<file path="src/rtl/muldiv_unit.sv">
// muldiv_unit: iterative RV32M multiply/divide unit.
// One 32-step shift-add (multiply) or restoring (divide) pass per operation,
// followed by a sign-fix/select cycle. BUSY stalls the pipeline meanwhile.
//
//   state  | meaning
//   -------+--------------------------------------------------------------
//   S_IDLE | waiting for START; result/write address held
//   S_CALC | one iteration per edge, 32 edges total
//   S_FIN  | sign fix + result select; DONE pulses on leaving this state
module muldiv_unit (
   input  logic        CLK,
   input  logic        RESET,
   input  logic        START,
   input  logic        FLUSH,
   input  logic [2:0]  FUNCT3,
   input  logic [31:0] DATA1,
   input  logic [31:0] DATA2,
   input  logic [4:0]  DEST,
   output logic [31:0] RESULT,
   output logic [4:0]  WRITE_ADDR,
   output logic        WRITE_EN,
   output logic        DONE,
   output logic        BUSY
);

   typedef enum logic [1:0] {
      S_IDLE = 2'd0,
      S_CALC = 2'd1,
      S_FIN  = 2'd2
   } state_t;

   state_t      state_q, state_d;
   logic [4:0]  cnt_q, cnt_d;
   logic [2:0]  f3_q, f3_d;
   logic [4:0]  dest_q, dest_d;
   logic        sign_a_q, sign_a_d;
   logic        sign_b_q, sign_b_d;
   logic        div0_q, div0_d;
   logic        ovf_q, ovf_d;
   // Multiply: acc = running product, opa = shifted multiplicand, opb = multiplier.
   // Divide:   acc = {remainder, quotient/dividend}, opb = divisor,
   //           opa[31:0] = raw dividend (returned as remainder on divide by zero).
   logic [63:0] acc_q, acc_d;
   logic [63:0] opa_q, opa_d;
   logic [31:0] opb_q, opb_d;
   logic [31:0] result_q, result_d;
   logic [4:0]  waddr_q, waddr_d;
   logic        done_q, done_d;

   logic        accept;
   logic        a_signed, b_signed;
   logic [31:0] a_mag, b_mag;
   logic [32:0] rem_sh;
   logic [31:0] rem_sub;
   logic [63:0] prod_fix;
   logic [31:0] quot_fix, rem_fix, fin_res;

   // Next-state, datapath iteration and result selection.
   always_comb begin
      state_d  = state_q;
      cnt_d    = cnt_q;
      f3_d     = f3_q;
      dest_d   = dest_q;
      sign_a_d = sign_a_q;
      sign_b_d = sign_b_q;
      div0_d   = div0_q;
      ovf_d    = ovf_q;
      acc_d    = acc_q;
      opa_d    = opa_q;
      opb_d    = opb_q;
      result_d = result_q;
      waddr_d  = waddr_q;
      done_d   = 1'b0;

      // The FIN edge also takes a new request so back-to-back operations
      // complete every 33 edges without an idle bubble.
      accept   = START && !FLUSH && ((state_q == S_IDLE) || (state_q == S_FIN));
      a_signed = (FUNCT3 == 3'b001) || (FUNCT3 == 3'b010) ||
                 (FUNCT3 == 3'b100) || (FUNCT3 == 3'b110);
      b_signed = (FUNCT3 == 3'b001) || (FUNCT3 == 3'b100) || (FUNCT3 == 3'b110);
      a_mag    = (a_signed && DATA1[31]) ? -DATA1 : DATA1;
      b_mag    = (b_signed && DATA2[31]) ? -DATA2 : DATA2;

      rem_sh   = {acc_q[63:32], acc_q[31]};
      rem_sub  = rem_sh[31:0] - opb_q;

      prod_fix = (sign_a_q ^ sign_b_q) ? -acc_q : acc_q;
      quot_fix = (sign_a_q ^ sign_b_q) ? -acc_q[31:0] : acc_q[31:0];
      rem_fix  = sign_a_q ? -acc_q[63:32] : acc_q[63:32];
      if (div0_q) begin
         quot_fix = 32'hFFFF_FFFF;
         rem_fix  = opa_q[31:0];
      end
      if (ovf_q) begin
         quot_fix = 32'h8000_0000;
         rem_fix  = 32'h0000_0000;
      end
      case (f3_q)
         3'b000:                 fin_res = prod_fix[31:0];
         3'b001, 3'b010, 3'b011: fin_res = prod_fix[63:32];
         3'b100, 3'b101:         fin_res = quot_fix;
         default:                fin_res = rem_fix;
      endcase

      case (state_q)
         S_CALC: begin
            if (!f3_q[2]) begin
               acc_d = acc_q + (opb_q[0] ? opa_q : 64'd0);
               opa_d = opa_q << 1;
               opb_d = opb_q >> 1;
            end else if (rem_sh >= {1'b0, opb_q}) begin
               acc_d = {rem_sub, acc_q[30:0], 1'b1};
            end else begin
               acc_d = {rem_sh[31:0], acc_q[30:0], 1'b0};
            end
            cnt_d = cnt_q + 5'd1;
            if (cnt_q == 5'd31) begin
               state_d = S_FIN;
            end
         end
         S_FIN: begin
            result_d = fin_res;
            waddr_d  = dest_q;
            done_d   = 1'b1;
            state_d  = S_IDLE;
         end
         default: ;
      endcase

      if (accept) begin
         state_d  = S_CALC;
         cnt_d    = 5'd0;
         f3_d     = FUNCT3;
         dest_d   = DEST;
         sign_a_d = a_signed && DATA1[31];
         sign_b_d = b_signed && DATA2[31];
         div0_d   = FUNCT3[2] && (DATA2 == 32'd0);
         ovf_d    = FUNCT3[2] && !FUNCT3[0] &&
                    (DATA1 == 32'h8000_0000) && (DATA2 == 32'hFFFF_FFFF);
         opb_d    = b_mag;
         if (FUNCT3[2]) begin
            acc_d = {32'd0, a_mag};
            opa_d = {32'd0, DATA1};
         end else begin
            acc_d = 64'd0;
            opa_d = {32'd0, a_mag};
         end
      end

      if (FLUSH) begin
         state_d  = S_IDLE;
         done_d   = 1'b0;
         result_d = result_q;
         waddr_d  = waddr_q;
      end
   end

   // FSM and datapath registers.
   always_ff @(posedge CLK or posedge RESET) begin
      if (RESET) begin
         state_q  <= S_IDLE;
         cnt_q    <= 5'd0;
         f3_q     <= 3'd0;
         dest_q   <= 5'd0;
         sign_a_q <= 1'b0;
         sign_b_q <= 1'b0;
         div0_q   <= 1'b0;
         ovf_q    <= 1'b0;
         acc_q    <= 64'd0;
         opa_q    <= 64'd0;
         opb_q    <= 32'd0;
         result_q <= 32'd0;
         waddr_q  <= 5'd0;
         done_q   <= 1'b0;
      end else begin
         state_q  <= state_d;
         cnt_q    <= cnt_d;
         f3_q     <= f3_d;
         dest_q   <= dest_d;
         sign_a_q <= sign_a_d;
         sign_b_q <= sign_b_d;
         div0_q   <= div0_d;
         ovf_q    <= ovf_d;
         acc_q    <= acc_d;
         opa_q    <= opa_d;
         opb_q    <= opb_d;
         result_q <= result_d;
         waddr_q  <= waddr_d;
         done_q   <= done_d;
      end
   end

   assign RESULT     = result_q;
   assign WRITE_ADDR = waddr_q;
   assign DONE       = done_q;
   assign BUSY       = (state_q != S_IDLE);
   assign WRITE_EN   = done_q && (waddr_q != 5'd0);

endmodule

</file>
<file path="config.mk">
export PLATFORM = ihp-sg13g2
export DESIGN_NAME = muldiv_unit
export DESIGN_NICKNAME = d
export VERILOG_FILES = /design/src/rtl/muldiv_unit.sv
export SDC_FILE = /design/constraint.sdc
export NUM_CORES = 1
export LEC_CHECK = 0
export ABC_CLOCK_PERIOD_IN_PS = 10400
export BUFFER_PORTS_ARGS = -buffer_cell sg13g2_buf_4
export CORE_ASPECT_RATIO = 1.1
export CORE_MARGIN = 24
export CORE_UTILIZATION = 40
export CTS_CLUSTER_SIZE = 6
export DETAILED_ROUTE_END_ITERATION = 7
export GPL_ROUTABILITY_DRIVEN = 1
export PLACE_DENSITY = 0.53
export SLEW_MARGIN = 15
export SYNTH_ARGS = -nofsm -noshare
export SYNTH_HDL_FRONTEND = slang
export SYNTH_SLANG_ARGS = --single-unit
export TNS_END_PERCENT = 50
</file>
<file path="constraint.sdc">
create_clock -name CLK -period 10.4 [get_ports CLK]
set_clock_uncertainty 0.15 [all_clocks]
set_input_delay 1.56 -clock CLK [delete_from_list [all_inputs] [get_ports CLK]]
set_output_delay 1.56 -clock CLK [all_outputs]
set_load 0.05 [all_outputs]
</file>
==> run summary, run 1 <==
Die Width: 357 um
Filler Cells Inserted: 6718
worst voltage drop across the vdd grid: 2.39 mV
slowest stage cell, crit path: sg13g2_nor2b_1
count of buffers inserted at the top-level ports: 115
max-slew violation total from the final report: 0
classification of the worst setup path: input port to flop
type of the worst min-delay path: flop to flop
number of global-route vias before repair: 24300
per-cell routed wire length: 34.5 um
quantity of gates resized following cts: 0
Avg Synthesized Cell Area: 12.0 um^2
DPL Wire Length: 99300 um
CP Launch Type: input port
part of the total power dissipated in the clock network: 0.202
first-pass GRT wire length: 182000 um
number of H-tree levels: 3
std cell rows: 89
setup repair after global routing missed its margin: false
f_max: 244 MHz
hold-fix buffers at CTS: 0
total design power: 4.99 mW
CTS clock-pin slew for the worst setup and hold paths: 0.02 ns
antenna fix cells: 0
share of total power in sequential cells: 0.330
Boundary Pins: 116
Seq. cell area: 10600 um^2
count of nets after finishing: 3621
cell type contributing the most total cell area after synthesis: sg13g2_dfrbpq_1
category of cells accounting for the largest share of critical-path delay: simple AND/OR/NAND/NOR gates
buffer depth of the longest clock path: 3
number of antenna violations at the first check in global routing: 0
sequential-to-total area share from yosys stat: 0.253
share of power burned in combinational logic: 0.468
Data required, critical path: 10.40 ns
total congestion overflow: 0
die footprint: 139000 um^2
proportion of layout cells with a drive suffix above 1: 0.0561
initial cell density of the core: 0.405
Worst R2R Setup Slack: 6.53 ns
vias after detailed routing: 25100
clk sink count: 217
static leakage power: 3890 nW
area share of the leading cell type in the synthesized netlist: 0.253
cell total after placement: 3497
largest stage delay on the critical path: 0.29 ns
residual antenna-violating net count after detailed routing: 0
Switching Fraction: 0.405
Slew HR: 0.684
total CTS buffers: 46
count of buffer and inverter cells on the critical path: 1
overall routing resource usage: 0.113
final period utilization: 0.394
average via count per standard cell: 7.06
routability-driven placement congestion ratio: 0.530
first-pass iteration count of the detailed router: 5
cell-by-cell listing of the critical path: buf_4 > nor3_2 > and2_1 > nor2b_1 > and4_1 > nand3_1 > nor3_1 > nand2b_1 > nor2_1 > nor2_1 > xnor2_1 > o21ai_1 > nor3_1 > mux2_1 > nor4_1
non-filler instance count after layout: 3548
most common cell in the netlist: sg13g2_o21ai_1
internal power: 2.97 mW
transition time of the tightest slew-check pin: 0.792 ns
TritonCTS clock tree: done
area of the mapped netlist: 42100 um^2
final setup fails: 0
area growth from synthesis to final layout: 5.93%
clock tree root buffer cell: sg13g2_buf_16
Final Hold Vio Count: 0
Syn. warnings: 1
post-CTS setup-driven buffer insertion count: 0
area used by multi-input combinational logic: 26400 um^2
number of DRC violations after detailed routing: 0
overall routed net length: 122000 um
placeable core area: 104000 um^2
total negative slack: 0 ns
synthesized net count: 3574
latest clock arrival within the worst-skew pair: 0.29 ns
result of the run: complete, no violations
count of routing violations after the opening detailed-route iteration: 1958
Post-Syn Instances: 3498
maximum net fanout on the critical path: 5
top cells by area, synth: sg13g2_dfrbpq_1, sg13g2_o21ai_1, sg13g2_xnor2_1
number of max-capacitance violations reported: 0
Top FF cell, synth: sg13g2_dfrbpq_1
Die Span Y: 388 um
nature of the critical path endpoint: flop
top cells by instance count after synthesis: sg13g2_o21ai_1, sg13g2_buf_1, sg13g2_nand2_1
total net switching power: 2.02 mW
share of the core filled with cells: 0.429
power density relative to cell area: 112 nW/um^2
pin count of the biggest net entering global routing: 9
pins over their fanout limit: 0
Tap Count: 0
crit path DAT: 4.09 ns
#FFs+latches synth: 217
Yosys cell types: 38
Min Clock Period, post-route: 4.09 ns
sequential cells by signal (all words and copies together), names as in the netlist:
signal      flops
acc_q          64
opa_q          64
RESULT         32
opb_q          32
WRITE_ADDR      5
cnt_q           5
dest_q          5
f3_q            3
state_q         2
DONE            1
div0_q          1
ovf_q           1
sign_a_q        1
sign_b_q        1
cell type report:
| class | count | area share |
|---|---|---|
| sequential | 217 | 0.239 |
| multi-input combinational | 2634 | 0.593 |
| clock buffer | 49 | 0.0499 |
| inverter | 158 | 0.0197 |
| clock inverter | 2 | 0.000366 |
| timing repair buffer | 488 | 0.0982 |
power groups by stage:
stage / registers, mW / clock network (mW) / logic [mW]
finish: 1.65 / 1.01 / 2.34
global route: 1.68 / 1.05 / 2.58
CTS: 1.65 / 1.01 / 2.31
detailed placement: 1.65 / 0 / 2.30
global placement: 1.65 / 0 / 2.27
floorplan: 1.49 / 0 / 1.90
layout by cell type (no fill, tap or decap), types with 129 or more instances in the layout:
master,Yosys,final
sg13g2_o21ai_1,429,429
sg13g2_buf_1,359,373
sg13g2_a22oi_1,142,142
sg13g2_nor2_1,304,304
sg13g2_a221oi_1,129,129
sg13g2_inv_1,151,152
sg13g2_xnor2_1,213,213
sg13g2_a21oi_1,255,255
sg13g2_dfrbpq_1,217,217
sg13g2_nand2_1,336,336
through the flow:
stage / worst slack (ns) / hold WS, ns / area (um^2)
after floorplan: 4.81 / 0.129 / 42100
after detailed placement: 6.03 / 0.134 / 42300
after global placement: 6.08 / 0.136 / 42300
final: 6.31 / 0.138 / 44600
after global routing: 6.17 / 0.155 / 44600
after CTS: 6.40 / 0.140 / 44600
logic make-up (layout without fill, tap and decap cells):
group | count (synthesis) | after routing | share of synthesized area
AND/OR/NAND/NOR | 1290 | 1290 | 0.266
AO/OA/AOI/OAI | 1002 | 1002 | 0.243
buffers and inverters | 647 | 697 | 0.119
XOR/XNOR | 317 | 317 | 0.109
flip-flops | 217 | 217 | 0.253
multiplexers | 25 | 25 | 0.0108
layer usage:
layer   up-vias  routed length, um  share of wire  track usage
Metal5        -                121        0.00099            0
Metal4       23               8430          0.069       0.0100
Metal3     1042              55800           0.46        0.184
Metal2    11800              58100           0.47        0.269
Metal1    12200                  -              -            -
worst reg2reg max path: cells and delay by family, from the launching register on:
| family | cells | stage delay [ns] |
|---|---|---|
| AO/OA/AOI/OAI | 6 | 1.22 |
| XOR/XNOR | 1 | 0.18 |
| buffers and inverters | 5 | 1.03 |
| flip-flops | 1 | 0.28 |
| multiplexers | 2 | 0.33 |
| AND/OR/NAND/NOR | 5 | 0.54 |
worst paths after layout:
path,from,to,depth (start not counted)
setup / recovery,DATA1[1],acc_q[30]$_DFFE_PP0P_,15
hold / removal,RESULT[15]$_DFFE_PP0P_,RESULT[15]$_DFFE_PP0P_,2
setup reg to reg,opb_q[0]$_DFFE_PP0P_,acc_q[55]$_DFFE_PP0P_,19
max in group asynchronous,RESET,opa_q[1]$_DFFE_PP0P_,11
hold reg to reg,RESULT[15]$_DFFE_PP0P_,RESULT[15]$_DFFE_PP0P_,2
min in group asynchronous,RESET,opb_q[26]$_DFFE_PP0P_,2
Note: power is estimated with default switching activity, not from simulation.
==> run 2: changes to the inputs <==
--- a/config.mk
+++ b/config.mk
@@ -5,7 +5,7 @@
 export SDC_FILE = /design/constraint.sdc
 export NUM_CORES = 1
 export LEC_CHECK = 0
-export ABC_CLOCK_PERIOD_IN_PS = 10400
+export ABC_CLOCK_PERIOD_IN_PS = 3400
 export BUFFER_PORTS_ARGS = -buffer_cell sg13g2_buf_4
 export CORE_ASPECT_RATIO = 1.1
 export CORE_MARGIN = 24
@@ -13,7 +13,7 @@
 export CTS_CLUSTER_SIZE = 6
 export DETAILED_ROUTE_END_ITERATION = 7
 export GPL_ROUTABILITY_DRIVEN = 1
-export PLACE_DENSITY = 0.53
+export PLACE_DENSITY = 0.55
 export SLEW_MARGIN = 15
 export SYNTH_ARGS = -nofsm -noshare
 export SYNTH_HDL_FRONTEND = slang
==> constraint.sdc (replaced) <==
create_clock -name CLK -period 3.4 [get_ports CLK]
set_clock_uncertainty 0.15 [all_clocks]
set_input_delay 0.51 -clock CLK [delete_from_list [all_inputs] [get_ports CLK]]
set_output_delay 0.51 -clock CLK [all_outputs]
set_load 0.05 [all_outputs]
==> run 2 against run 1 <==
Compared with the run above: clock-buffer cell count did not move; non-clock buffer count rose by 48; critical path depth rose by 1; core utilization rose by 0.46 points; critical path type is now flop to flop.
==> run summary, run 2 (same netlist as run 1, synthesis figures left out) <==
Slew HR: 0.720 (+0.0362)
overall routing resource usage: 0.111 (-0.00198)
Tap Count: 0 (unchanged)
highest-count cells in the layout ignoring fill and taps: sg13g2_o21ai_1, sg13g2_buf_1, sg13g2_nand2_1
Filler Cells Inserted: 6625 (-1.4%)
share of power burned in combinational logic: 0.462 (-0.006)
residual antenna-violating net count after detailed routing: 0 (unchanged)
TritonCTS clock tree: done
Die Span Y: 388 um (unchanged)
Seq. cell area: 10600 um^2 (unchanged)
hold_sp: RESULT[5]$_DFFE_PP0P_
latest clock arrival within the worst-skew pair: 0.29 ns (about the same)
cell total after placement: 3544 (+1.3%)
average via count per standard cell: 7.03 (-0.44%)
transition time of the tightest slew-check pin: 0.701 ns (-0.0907 ns)
CTS clock-pin slew for the worst setup and hold paths: 0.02 ns (about the same)
number of H-tree levels: 3 (unchanged)
non-filler instance count after layout: 3596 (+1.4%)
setup repair after global routing missed its margin: true
placed standard-cell area: 42800 um^2 (+1.1%)
std cell rows: 89 (unchanged)
internal power: 9.15 mW (+210%)
pins over their fanout limit: 0 (unchanged)
clk sink count: 217 (unchanged)
hold-fix buffers at CTS: 0 (unchanged)
static leakage power: 3880 nW (-0.22%)
Worst Setup Slack post-DPL: 0.117 ns (-5.92 ns)
DR WL Metal3: 54200 um (-2.8%)
clock tree root buffer cell: sg13g2_buf_16
number of antenna violations at the first check in global routing: 0 (unchanged)
worst voltage drop across the vdd grid: 9.74 mV (+310%)
Die Width: 357 um (unchanged)
leading cell type in the layout, fill and taps excluded: sg13g2_o21ai_1
antenna fix cells: 0 (unchanged)
worst hold margin: 0.138 ns (+0.000532 ns)
total CTS buffers: 46 (unchanged)
post-route design area: 45000 um^2 (+1.1%)
part of the total power dissipated in the clock network: 0.203 (about the same)
Data required, critical path: 3.38 ns (-7.02 ns)
share of total power in sequential cells: 0.336 (+0.006)
nature of the critical path endpoint: flop
result of the run: complete, no violations
total congestion overflow: 0 (unchanged)
vias after detailed routing: 25300 (+0.91%)
die footprint: 139000 um^2 (unchanged)
first-pass GRT wire length: 179000 um (-1.1%)
pin count of the biggest net entering global routing: 9 (unchanged)
number of DRC violations after detailed routing: 0 (unchanged)
buffer depth of the longest clock path: 3 (unchanged)
first-pass iteration count of the detailed router: 5 (unchanged)
Boundary Pins: 116 (unchanged)
maximum net fanout on the critical path: 8 (+3)
share of the core filled with cells: 0.433 (+0.00461)
number of global-route vias before repair: 24200 (-0.31%)
crit path DAT: 3.15 ns (-0.94 ns)
final setup fails: 0 (unchanged)
total net switching power: 6.21 mW (+210%)
initial cell density of the core: 0.405 (unchanged)
area growth from synthesis to final layout: 7.07%
count of routing violations after the opening detailed-route iteration: 1825 (-6.8%)
launching element of the worst setup path: opb_q[0]$_DFFE_PP0P_
placeable core area: 104000 um^2 (unchanged)
per-cell routed wire length: 33.5 um (-2.8%)
area used by multi-input combinational logic: 26500 um^2 (about the same)
Switching Fraction: 0.404 (about the same)
classification of the worst setup path: flop to flop
CP Launch Type: flop
max-slew violation total from the final report: 0 (unchanged)
count of nets after finishing: 3669 (+1.3%)
Final Hold Vio Count: 0 (unchanged)
routability-driven placement congestion ratio: 0.522 (-1.5%)
overall routed net length: 121000 um (-1.5%)
Min Clock Period, post-route: 3.17 ns
power density relative to cell area: 341 nW/um^2 (+200%)
f_max: 315 MHz
count of buffers inserted at the top-level ports: 115 (unchanged)
registers with the most flip-flops: acc_q x64, opa_q x64
Setup WS post-layout: 0.230 ns (-6.08 ns)
number of max-capacitance violations reported: 0 (unchanged)
proportion of layout cells with a drive suffix above 1: 0.0631 (+0.00704)
total negative slack: 0 ns (unchanged)
origin of the critical flop-to-flop path: opb_q[0]$_DFFE_PP0P_
wire length on Metal4: 7340 um (-13%)
total design power: 15.4 mW (+210%)
DPL Wire Length: 98300 um (-0.94%)
final period utilization: 0.932
type of the worst min-delay path: flop to flop
detailed-routing wirelength on Metal2: 58700 um (+0.95%)
==> run 2: changes by cell type in the layout (fill, tap and decap cells not counted), sizes merged <==
cell,previous run,this run
buf,537,585
==> run 2: repair_timing <==
action                                  4_1_cts  5_1_grt
setup buffers                                 0        1
endpoints found under the setup margin        0       25
resized for setup                             0        3
==> run 2: layout make-up <==
type                            count  share of cell area
Clock buffer                       49              0.0493
Clock inverter                      2            0.000362
Timing Repair Buffer              536               0.108
Sequential cell                   217               0.236
Inverter                          158              0.0195
Multi-Input combinational cell   2634               0.587
==> run 2: path summary, 6_finish.rpt <==
path	end	slack, ns	depth (start not counted)
min in group asynchronous	cnt_q[4]$_DFFE_PP0P_	0.44	2
max in group asynchronous	opa_q[18]$_DFFE_PP0P_	1.76	5
worst min register to register	RESULT[5]$_DFFE_PP0P_	0.14	2
worst max-delay path	acc_q[30]$_DFFE_PP0P_	0.23	16
worst min-delay path	RESULT[5]$_DFFE_PP0P_	0.14	2
worst max register to register	acc_q[30]$_DFFE_PP0P_	0.23	16
==> run 2: routing by layer <==
| metal | vias up | track usage | share of wire |
|---|---|---|---|
| Metal1 | 12300 | - | - |
| Metal2 | 12000 | 0.269 | 0.49 |
| Metal3 | 1042 | 0.179 | 0.45 |
| Metal4 | 27 | 0.00593 | 0.061 |
| Metal5 | - | 0.000443 | 0.0028 |
==> run 2: worst max-delay path: stages, from the launching register on <==
cell             delay [ns]
sg13g2_dfrbpq_1        0.21
sg13g2_buf_8           0.11
sg13g2_buf_2           0.12
sg13g2_nand2_1         0.10
sg13g2_nor4_1          0.19
sg13g2_nor3_1          0.13
sg13g2_a221oi_1        0.16
sg13g2_nand4_1         0.19
sg13g2_and3_1          0.17
sg13g2_o21ai_1         0.25
sg13g2_a21oi_1         0.21
sg13g2_o21ai_1         0.32
sg13g2_a21oi_1         0.14
sg13g2_o21ai_1         0.11
sg13g2_a22oi_1         0.14
sg13g2_mux2_1          0.16
sg13g2_nor4_1          0.14
==> run 2: power by group through the flow <==
| stage | logic, mW | registers, mW | clock network, mW |
|---|---|---|---|
| 6_report | 7.09 | 5.16 | 3.11 |
| 5_1_grt | 7.82 | 5.25 | 3.23 |
| 4_1_cts | 6.99 | 5.15 | 3.11 |
| 3_5_place_dp | 6.95 | 5.17 | 0 |
| 3_3_place_gp | 6.85 | 5.15 | 0 |
| 2_1_floorplan | 5.82 | 4.54 | 0 |
==> run 3: changes to the inputs <==
--- a/config.mk
+++ b/config.mk
@@ -9,11 +9,11 @@
 export BUFFER_PORTS_ARGS = -buffer_cell sg13g2_buf_4
 export CORE_ASPECT_RATIO = 1.1
 export CORE_MARGIN = 24
-export CORE_UTILIZATION = 40
+export CORE_UTILIZATION = 58
 export CTS_CLUSTER_SIZE = 6
 export DETAILED_ROUTE_END_ITERATION = 7
 export GPL_ROUTABILITY_DRIVEN = 1
-export PLACE_DENSITY = 0.55
+export PLACE_DENSITY = 0.76
 export SLEW_MARGIN = 15
 export SYNTH_ARGS = -nofsm -noshare
 export SYNTH_HDL_FRONTEND = slang
==> run 3 against run 2 <==
Compared with the run above: fmax up 0.36%; sequential power decreased by 1%; first-iteration DRC count increased by 31%; clock power is 2% lower; core utilization up 19 points; critical path type unchanged.
==> run summary, run 3 (same netlist as run 1, synthesis figures left out) <==
result of the run: complete, no violations
Setup WS post-layout: 0.242 ns (+0.0115 ns)
overall routed net length: 113000 um (-6.0%)
Switching Fraction: 0.401 (-0.00332)
pin count of the biggest net entering global routing: 9 (unchanged)
number of cells traversed by the worst register-to-register path: 15 (-1)
Boundary Pins: 116 (unchanged)
static leakage power: 1920 nW (-51%)
max-slew violation total from the final report: 0 (unchanged)
transition time of the tightest slew-check pin: 0.642 ns (-0.0592 ns)
first-pass GRT wire length: 171000 um (-4.5%)
origin of the critical flop-to-flop path: acc_q[3]$_DFFE_PP0P_
total net switching power: 6.13 mW (-1.3%)
share of total power in sequential cells: 0.333 (-0.003)
number of DRC violations after detailed routing: 0 (unchanged)
vias after detailed routing: 26200 (+3.6%)
power density relative to cell area: 340 nW/um^2 (-0.37%)
proportion of layout cells with a drive suffix above 1: 0.0618 (-0.00134)
clk sink count: 217 (unchanged)
post-CTS setup-driven buffer insertion count: 0 (unchanged)
average via count per standard cell: 7.29 (+3.7%)
number of H-tree levels: 3 (unchanged)
Slew HR: 0.744 (+0.0236)
Die Span Y: 330 um (-15%)
Worst Hold End: RESULT[29]$_DFFE_PP0P_
internal power: 9.16 mW (about the same)
overall routing resource usage: 0.144 (+0.0325)
f_max: 317 MHz (+0.36%)
registers with the most flip-flops: acc_q x64, opa_q x64
nature of the critical path endpoint: flop
total negative slack: 0 ns (unchanged)
Worst Setup Slack post-DPL: 0.213 ns (+0.0963 ns)
crit path DAT: 3.15 ns (about the same)
Final Hold Vio Count: 0 (unchanged)
buffer depth of the longest clock path: 3 (unchanged)
pins over their fanout limit: 0 (unchanged)
highest-count cells in the layout ignoring fill and taps: sg13g2_o21ai_1, sg13g2_buf_1, sg13g2_nand2_1
count of nets after finishing: 3666 (-0.082%)
setup repair after global routing missed its margin: false
first-pass iteration count of the detailed router: 6 (+1)
DPL Wire Length: 91800 um (-6.7%)
number of global-route vias before repair: 23900 (-1.2%)
part of the total power dissipated in the clock network: 0.200 (-0.003)
cell total after placement: 3542 (-0.056%)
clock tree root buffer cell: sg13g2_buf_16
Data required, critical path: 3.39 ns (about the same)
placeable core area: 71800 um^2 (-31%)
final setup fails: 0 (unchanged)
initial cell density of the core: 0.586 (+0.181)
residual antenna-violating net count after detailed routing: 0 (unchanged)
CTS clock-pin slew for the worst setup and hold paths: 0.02 ns (about the same)
quantity of gates resized following cts: 0 (unchanged)
maximum net fanout on the critical path: 7 (-1)
leading cell type in the layout, fill and taps excluded: sg13g2_o21ai_1
per-cell routed wire length: 31.5 um (-5.9%)
type of the worst min-delay path: flop to flop
final period utilization: 0.929 (-0.00339)
number of cells on the worst hold path: 2 (unchanged)
share of power burned in combinational logic: 0.467 (+0.005)
count of buffers inserted at the top-level ports: 115 (unchanged)
total CTS buffers: 46 (unchanged)
non-filler instance count after layout: 3593 (-0.083%)
TritonCTS clock tree: done
Worst R2R Setup Slack: 0.24 ns (about the same)
Tap Count: 0 (unchanged)
die footprint: 101000 um^2 (-27%)
worst reg2reg path endpoint: RESULT[31]$_DFFE_PP0P_
Die Width: 305 um (-15%)
number of antenna violations at the first check in global routing: 0 (unchanged)
area growth from synthesis to final layout: 6.93%
hold-fix buffers at CTS: 0 (unchanged)
Min Clock Period, post-route: 3.16 ns (-0.0115 ns)
latest clock arrival within the worst-skew pair: 0.27 ns (-0.02 ns)
worst voltage drop across the vdd grid: 10.0 mV (+3.1%)
total congestion overflow: 0 (unchanged)
count of routing violations after the opening detailed-route iteration: 2393 (+31%)
std cell rows: 74 (-17%)
classification of the worst setup path: flop to flop
antenna fix cells: 0 (unchanged)
routability-driven placement congestion ratio: 0.562 (+7.7%)
number of max-capacitance violations reported: 0 (unchanged)
CP Launch Type: flop
hold_sp: RESULT[29]$_DFFE_PP0P_
[run 3: cell count changes in the layout (fill, tap and decap cells not counted), sizes merged]
cell / change
buf: -3
[run 3: stage by stage]
| step | instance area (um^2) | util | hold WS (ns) | power [mW] |
|---|---|---|---|---|
| final | 45000 | 0.626 | 0.134 | 15.3 |
| after global routing | 45000 | 0.626 | 0.149 | 16.1 |
| after CTS | 45000 | 0.626 | 0.140 | 15.1 |
| after detailed placement | 42800 | 0.595 | 0.133 | 12.0 |
| after global placement | 42800 | 0.595 | 0.129 | 11.8 |
| after floorplan | 42100 | - | 0.129 | 10.4 |
[run 3: routing by layer]
layer / share of wire / GRT usage / wire [um]
Metal2: 0.45 / 0.358 / 51500
Metal3: 0.42 / 0.214 / 48000
Metal4: 0.12 / 0.0197 / 13300
Metal5: 0.0049 / 0.00132 / 555
[run 3: worst max path at each step]
| stage | from | endpoint | slack [ns] | cells past startpoint |
|---|---|---|---|---|
| after global routing | acc_q[3]$_DFFE_PP0P_ | RESULT[23]$_DFFE_PP0P_ | 0.05 | 16 |
| after floorplan | RESET | DONE$_DFF_PP0_ | 0.67 | 1 |
| after detailed placement | DATA1[0] | acc_q[30]$_DFFE_PP0P_ | 0.21 | 15 |
| after global placement | DATA1[1] | acc_q[30]$_DFFE_PP0P_ | 0.32 | 15 |
| after CTS | acc_q[3]$_DFFE_PP0P_ | RESULT[31]$_DFFE_PP0P_ | 0.33 | 15 |
| final | acc_q[3]$_DFFE_PP0P_ | RESULT[31]$_DFFE_PP0P_ | 0.24 | 15 |
[run 3: critical path, cell delays in order, from the launching register on]
cell and delay (ns):
sg13g2_dfrbpq_1 0.23, sg13g2_nor4_2 0.18, sg13g2_and4_1 0.28, sg13g2_nand4_1 0.25, sg13g2_nor4_2 0.20, sg13g2_nand3_1 0.28, sg13g2_nor3_2 0.18, sg13g2_nand4_1 0.18
sg13g2_nand2b_2 0.16, sg13g2_nand2b_2 0.16, sg13g2_buf_1 0.12, sg13g2_buf_1 0.15, sg13g2_o21ai_1 0.15, sg13g2_xnor2_1 0.09, sg13g2_a221oi_1 0.18, sg13g2_o21ai_1 0.08
[run 3: power by group through the flow]
stage	clock network (mW)	logic [mW]	registers, mW
finish	3.06	7.14	5.09
global route	3.16	7.75	5.18
CTS	3.05	6.93	5.08
detailed placement	0	6.88	5.09
global placement	0	6.73	5.07
floorplan	0	5.82	4.54
[run 3: final cells by class]
| type | instances | area [um^2] |
|---|---|---|
| clock buffer | 49 | 2220 |
| fill | 3899 | 26800 |
| clock inverter | 2 | 16.3 |
| inverter | 158 | 878 |
| timing repair buffer | 533 | 4800 |
| sequential | 217 | 10600 |
| multi-input combinational | 2634 | 26400 |
